**config.mk**
```make
export PLATFORM = ihp-sg13g2
export DESIGN_NAME = io_rf_write_bridge
export DESIGN_NICKNAME = d
export VERILOG_FILES = /design/src/rtl/io_rf_write_bridge.sv
export SDC_FILE = /design/constraint.sdc
export NUM_CORES = 1
export LEC_CHECK = 0
export ABC_AREA = 1
export BUFFER_PORTS_ARGS = -buffer_cell sg13g2_buf_1
export CAP_MARGIN = 10
export CORE_ASPECT_RATIO = 1.4
export CORE_UTILIZATION = 30
export CTS_BUF_LIST = sg13g2_buf_16
export CTS_CLUSTER_SIZE = 6
export DETAILED_ROUTE_END_ITERATION = 12
export GPL_TIMING_DRIVEN = 0
export HOLD_SLACK_MARGIN = 0.05
export PLACE_DENSITY = 0.58
export SETUP_SLACK_MARGIN = 0.2
export SKIP_LAST_GASP = 1
export SLEW_MARGIN = 20
export SYNTH_ARGS = -nofsm -noshare
export SYNTH_HDL_FRONTEND = slang
export SYNTH_SLANG_ARGS = --single-unit
```
**constraint.sdc**
```tcl
create_clock -name clk -period 2.01 [get_ports clk]
set_clock_uncertainty 0.1 [all_clocks]
set_input_delay 0.1005 -clock clk [delete_from_list [all_inputs] [get_ports clk]]
set_output_delay 0.1005 -clock clk [all_outputs]
set_load 0.01 [all_outputs]
```
**src/rtl/io_rf_write_bridge.sv**
```systemverilog
// Packs bytes from an IO source into a DATA_W word and writes it to register 31
// when the core write-back port is idle. Optional parity: IO_BRIDGE_PARITY_EN.
`timescale 1ns/1ps
module io_rf_write_bridge #(
    parameter int unsigned DATA_W = 32,
    parameter int unsigned CNT_W  = 8
) (
    input  logic              clk,
    input  logic              rst_n,
    input  logic              in_valid,
    input  logic [7:0]        in_byte,
`ifdef IO_BRIDGE_PARITY_EN
    input  logic              in_parity,
    output logic              parity_err,
`endif
    output logic              in_ready,
    input  logic              in_abort,
    input  logic              rf_we_busy,
    output logic              io_we,
    output logic [DATA_W-1:0] data_io,
    output logic [CNT_W-1:0]  word_cnt,
    output logic              pending
);
    localparam int unsigned NUM_BYTES = DATA_W / 8;
    localparam int unsigned IDX_W     = (NUM_BYTES > 1) ? $clog2(NUM_BYTES) : 1;
    localparam logic [IDX_W-1:0] LAST_IDX = IDX_W'(NUM_BYTES - 1);

    typedef enum logic [1:0] {
        ST_COLLECT = 2'd0,
        ST_PENDING = 2'd1,
        ST_WRITE   = 2'd2
    } state_t;

    state_t              r_state;
    logic [IDX_W-1:0]    r_byte_idx;
    logic [DATA_W-1:0]   r_shift;
    logic [DATA_W-1:0]   r_data_io;
    logic [CNT_W-1:0]    r_word_cnt;
    logic                r_in_ready;
    logic                r_io_we;
    logic                r_pending;

    state_t              w_state_nxt;
    logic [IDX_W-1:0]    w_idx_nxt;
    logic [DATA_W-1:0]   w_shift_nxt;
    logic [DATA_W-1:0]   w_data_nxt;
    logic [CNT_W-1:0]    w_cnt_nxt;
    logic                w_par_ok;

`ifdef IO_BRIDGE_PARITY_EN
    logic r_parity_err;
    logic w_perr_set;

    // Even parity: in_parity must equal the XOR of the byte bits.
    assign w_par_ok   = ((^in_byte) == in_parity);
    assign w_perr_set = (r_state == ST_COLLECT) && in_valid && !in_abort && !w_par_ok;

    always_ff @(posedge clk or negedge rst_n) begin
        if (!rst_n) begin
            r_parity_err <= 1'b0;
        end else if (in_abort) begin
            r_parity_err <= 1'b0;
        end else if (w_perr_set) begin
            r_parity_err <= 1'b1;
        end
    end

    assign parity_err = r_parity_err;
`else
    assign w_par_ok = 1'b1;
`endif

    // Next-state and datapath update.
    always_comb begin
        w_state_nxt = r_state;
        w_idx_nxt   = r_byte_idx;
        w_shift_nxt = r_shift;
        w_data_nxt  = r_data_io;
        w_cnt_nxt   = r_word_cnt;
        unique case (r_state)
            ST_COLLECT: begin
                if (in_abort) begin
                    w_idx_nxt   = '0;
                    w_shift_nxt = '0;
                end else if (in_valid && w_par_ok) begin
                    w_shift_nxt[{r_byte_idx, 3'b000} +: 8] = in_byte;
                    if (r_byte_idx == LAST_IDX) begin
                        w_state_nxt = ST_PENDING;
                    end else begin
                        w_idx_nxt = r_byte_idx + IDX_W'(1);
                    end
                end
            end
            ST_PENDING: begin
                if (in_abort) begin
                    w_state_nxt = ST_COLLECT;
                    w_idx_nxt   = '0;
                    w_shift_nxt = '0;
                end else if (!rf_we_busy) begin
                    w_state_nxt = ST_WRITE;
                    w_data_nxt  = r_shift;
                end
            end
            ST_WRITE: begin
                // Committed: abort and busy are not looked at here.
                w_state_nxt = ST_COLLECT;
                w_idx_nxt   = '0;
                w_shift_nxt = '0;
                w_cnt_nxt   = r_word_cnt + CNT_W'(1);
            end
            default: begin
                w_state_nxt = ST_COLLECT;
                w_idx_nxt   = '0;
                w_shift_nxt = '0;
            end
        endcase
    end

    // State, datapath and registered status outputs.
    always_ff @(posedge clk or negedge rst_n) begin
        if (!rst_n) begin
            r_state    <= ST_COLLECT;
            r_byte_idx <= '0;
            r_shift    <= '0;
            r_data_io  <= '0;
            r_word_cnt <= '0;
            r_in_ready <= 1'b1;
            r_io_we    <= 1'b0;
            r_pending  <= 1'b0;
        end else begin
            r_state    <= w_state_nxt;
            r_byte_idx <= w_idx_nxt;
            r_shift    <= w_shift_nxt;
            r_data_io  <= w_data_nxt;
            r_word_cnt <= w_cnt_nxt;
            r_in_ready <= (w_state_nxt == ST_COLLECT);
            r_io_we    <= (w_state_nxt == ST_WRITE);
            r_pending  <= (w_state_nxt == ST_PENDING);
        end
    end

    assign in_ready = r_in_ready;
    assign io_we    = r_io_we;
    assign data_io  = r_data_io;
    assign word_cnt = r_word_cnt;
    assign pending  = r_pending;

endmodule

```
After elaboration in Yosys (flattened, before gate mapping):

Cells that the tools add are included.

* register bits: 79
* bits in latches: 0
* RAM bits: 0
* ROM bits: 0
* output and inout bits: 43
* word-level logic and storage cells: 44
* memories: 0

* $add $sub $neg: 3
* $mul: 0
* div/mod/pow operators: 0
* magnitude comparators: 0
* equal/unequal tests: 8
* shift operators: 2
* mux-type cells: 16
* bitwise gates (word level): 2
* reduce and logical (&&, ||, !) cells: 5

Operator list (number)
* 2-to-1 mux 32 bit: 3
* one-hot mux 32 bit (2 select lines): 1
* bitwise mux 32 bit: 1
* variable shift 8 x 7 -> 32 bit (first input constant): 1
* indexed part select 8 x 7 -> 32 bit: 1
* 2-to-1 mux 2 bit: 9
* adder 8 x 1 -> 8 bit (second input constant): 1
* one-hot mux 2 bit (2 select lines): 2
* negator 5 -> 7 bit: 1
* equality test 2 bit (second input constant): 3
* != test 3 bit (second input constant): 2
* AND reduction 3 bit: 2
* equality test 2 x 1 -> 1 bit (second input constant): 2
* logical NOT 2 bit: 2
* adder 2 x 1 -> 2 bit (second input constant): 1
* != test 2 bit (second input constant): 1
* inverter 1 bit: 2
* AND reduction 2 bit: 1

Logic depth before layout (Yosys ltp):

* depth in word-level cells: 6
* gate-level depth with buffers: 7
* gate-level depth less buffers: 6

Worst setup path after synthesis:

OpenSTA, ideal clock, no wires.

* path type: register -> register
* start point: register r_byte_idx[0]
* end point: register r_shift[15]
* setup time: 126 ps
* arrival: 776 ps
* setup slack: 1008 ps
* cell stages (with the launch flop): 8
* cell sequence: dfrbpq_1 inv_4 nor2_2 a21o_1 buf_8 buf_16 nand3_1 o21ai_1

* cells in the longest elaborated chain, start to end: 6

Ends and longest elaborated chain
* start, declared: RTL line 35 `logic [IDX_W-1:0] r_byte_idx;`
* start signal, assigned: RTL line 132 `r_byte_idx <= w_idx_nxt;`
* negator 5 -> 7 bit (*): RTL line 86 `w_shift_nxt[{r_byte_idx, 3'b000} +: 8] = in_byte;`
* indexed part select 8 x 7 -> 32 bit / variable shift 8 x 7 -> 32 bit (equally long branches): RTL line 86
* bitwise mux 32 bit (*): RTL line 86
* 2-to-1 mux 32 bit (*): RTL line 85 `end else if (in_valid && w_par_ok) begin`
* 2-to-1 mux 32 bit (*): RTL line 82 `if (in_abort) begin`
* one-hot mux 32 bit (2 select lines) (*): RTL line 80 `unique case (r_state)`
* end signal, assigned: RTL line 133 `r_shift <= w_shift_nxt;`
* end, declared: RTL line 36 `logic [DATA_W-1:0] r_shift;`

Mark *: on every way between the ends. The rest lies on a longest branch, timed or not. The select of a mux whose other input is x is not followed.
A chain may end at the register's enable or synchronous reset.

Worst setup path in the final report:

* start point: input in_abort
* end point: register r_data_io[12] (netlist: data_io[12])

* cells in the longest elaborated chain, start to end: 2

Ends and longest elaborated chain
* start, declared: RTL line 17 `input logic in_abort,`
* inverter 1 bit (no line)
* AND reduction 3 bit (no line)
* end signal, assigned: RTL line 134 `r_data_io <= w_data_nxt;`
* end, declared: RTL line 37 `logic [DATA_W-1:0] r_data_io;`

Every way passes these cells.

==> impl_metrics.toml <==
[clock_network]
cts_buffer_depth = 2
cts_resized = 0
cts_tree = "done"
clock-sinks = 77
clk_pin_slew_ns = 0.02
root_buffer = "buf_16"
clkLatencyLatePin_ns = 0.21
cts_setup_buffers = 0
hold_buffers = 3
cts_buffers = 17
htreeDepth = 4

[sta]
tightest_slew_ns = 0.275
fmax_ghz = 0.624
finalMaxSlewViolations = 0
finalSetupViolations = 0
drv_fanout = 1
finalCriticalPeriod_ns = 1.60
hold_viol_final = 0
rsz0062_at_grt = "false"
fin_crit_sh_pct = 79.7
slew-limit-headroom_pct = 89.0
tns_ns = 0

[logic_synthesis]
avgSynthCellArea_um2 = 18.7
synthesis.nets = 324
ys_seq_elements = 77
ys_types = 21
syn_inst = 311
synth_warnings = 1
mappedNetlistArea_mm2 = 0.00583
synth_seq_area_share_pct = 64.7

[status]
violations = "max-fanout violations"
status = "complete, but fails checks"

[grt]
grt_max_degree = 17
grt_use_total_pct = 5.35
gr-total-overflow = 0
antenna_found_initial = 0
grt_pass1_vias = 2460
grt_pass1_wl_um = 17300

[layout]
finalInstanceArea_mm2 = 0.00723
antenna-diode-count = 0
drive_above_1_share_pct = 9.71
multi_input_area_mm2 = 0.00156
fillers = 1200
area.sequential_mm2 = 0.00377
layout.cells.non_filler = 412
area_growth_pct = 24.1
layout_common_cells = "buf_1, dfrbpq_1, inv_1, a21oi_1"
final_common_cell = "buf_1"
nNetsFinal = 424

[placement]
routabilityCongestion = 0.497
placed_area_mm2 = 0.00639
io_buffers = 55
dp_cells = 389
hpwlAfterDp_um = 8570

[critical_path]
cp_cell_sequence = "dlygate4sd3_1, buf_1, nor2_2, nand2_2, nor2_2, buf_4, buf_1, buf_4, buf_1, a21oi_1"
path_max_fanout = 8
cp.arrival_ns = 1.58
crit_path_max_incr_delay_ns = 0.35
crit_path_end_kind = "register"
crit_type = "in2reg"
crit_required_ns = 1.99
slowest_stage = "dlygate4sd3_1"
cp_top_family = "buffers and inverters"
cpMostUsedCell = "buf_1"
critPathBufInv = 6
critPathLaunchType = "input port"

[floorplanning]
die_y_um = 200
rows = 43
dieArea_mm2 = 0.0305
ios = 56
initial_core_util_pct = 30.6
core_region_area_mm2 = 0.0190
die_x_um = 153
taps = 0

[route]
wl_per_cell_um = 27.0
postRouteAntennaNets = 0
drt_iter0_drc = 89
drt_first_pass_iters = 4
route.vias.total = 2313
vias_per_cell = 5.61
totalWireLength_um = 11100
route.detailed.drc = 0

[power]
power_frac_seq_pct = 53.9
switching_power_w = 0.000771
p_total_w = 0.00451
power.density_mw_per_mm2 = 624
ir_drop_mv = 6.16
p_int_w = 0.00374
power_frac_comb_pct = 8.3
power_leakage_nw = 782
swShare_pct = 17.1
clock_power_share_pct = 37.9

[job]
cap_violations = 0

[min_path]
hold_class = "in2reg"
path summary, 6_finish.rpt:
| kind | from | end | slack [ns] | cells after the start |
|---|---|---|---|---|
| worst max-delay path | in_abort | data_io[12] | 0.41 | 10 |
| worst min-delay path | in_valid | r_byte_idx[0] | 0.07 | 5 |
| worst max register to register | io_we | data_io[12] | 0.53 | 8 |
| worst min register to register | word_cnt[7] | word_cnt[7] | 0.18 | 1 |
| max in group asynchronous | rst_n | data_io[13] | 0.99 | 4 |
| min in group asynchronous | rst_n | r_shift[24] | 0.20 | 2 |
Yosys cell counts:
library cell | n | share of area, %
dfrbpq_1 | 77 | 65
inv_1 | 44 | 4.1
a21oi_1 | 39 | 6.1
nor2_1 | 33 | 4.1
o21ai_1 | 33 | 5.1
nand2_1 | 21 | 2.6
nand3_1 | 19 | 3.0
nor2b_1 | 10 | 1.6
nor2_2 | 6 | 1.1
xnor2_1 | 6 | 1.5
buf_8 | 5 | 2.0
buf_4 | 4 | 1.0
a21o_1 | 2 | 0.44
inv_2 | 2 | 0.25
nand2_2 | 2 | 0.37
nand4_1 | 2 | 0.37
nor3_1 | 2 | 0.31
buf_16 | 1 | 0.78
buf_2 | 1 | 0.16
inv_4 | 1 | 0.19
nor2b_2 | 1 | 0.22
kinds of logic after synthesis:
logic type	synth area share [%]
simple gates	13.6
compound gates	11.6
buf+inv	8.50
flops	64.7
xor+xnor	1.49
registers in the layout (all words and copies together), names as in the netlist:
signal	cells
r_shift	32
io_we	1
data_io	32
word_cnt	8
r_state	1
in_ready	1
r_byte_idx	2
area by class of cell:
type,instances,area share (%)
buffer,11,3.19
clock inverter,3,0.226
sequential,77,52.2
inverter,47,3.66
timing repair buffer,81,8.51
clock buffer,17,10.7
multi-input combinational,176,21.6
metal layers:
| layer | GRT usage, % | wire length [um] | vias to the layer above |
|---|---|---|---|
| Metal3 | 7.96 | 4710 | 16 |
| Metal2 | 14.3 | 6290 | 1027 |
| Metal5 | 0 | 0 | - |
| Metal4 | 0 | 142 | 0 |
| Metal1 | - | - | 1270 |
per-stage QoR:
stage / setup slack (ns) / hold WS [ns] / util (%)
floorplan: 1.01 / 0.0975 / -
global placement: -0.272 / 0.173 / 32.7
detailed placement: 0.511 / 0.172 / 33.6
CTS: 0.373 / 0.0579 / 38.0
global route: 0.289 / 0.0868 / 38.0
finish: 0.408 / 0.0748 / 38.0
power by group through the flow:
stage               Clock [W]  Combinational [W]  Sequential (W)
detailed placement          0           0.000382         0.00245
CTS                   0.00174           0.000391         0.00244
floorplan                   0           0.000155         0.00248
global route          0.00180           0.000430         0.00245
global placement            0           0.000373         0.00245
finish                0.00171           0.000372         0.00243
worst min-delay path, stage by stage:
cell	delay, ns
buf_1	0.05
inv_1	0.04
nor2_2	0.07
inv_1	0.04
a21oi_1	0.05
Note: power is estimated with default switching activity, not from simulation.
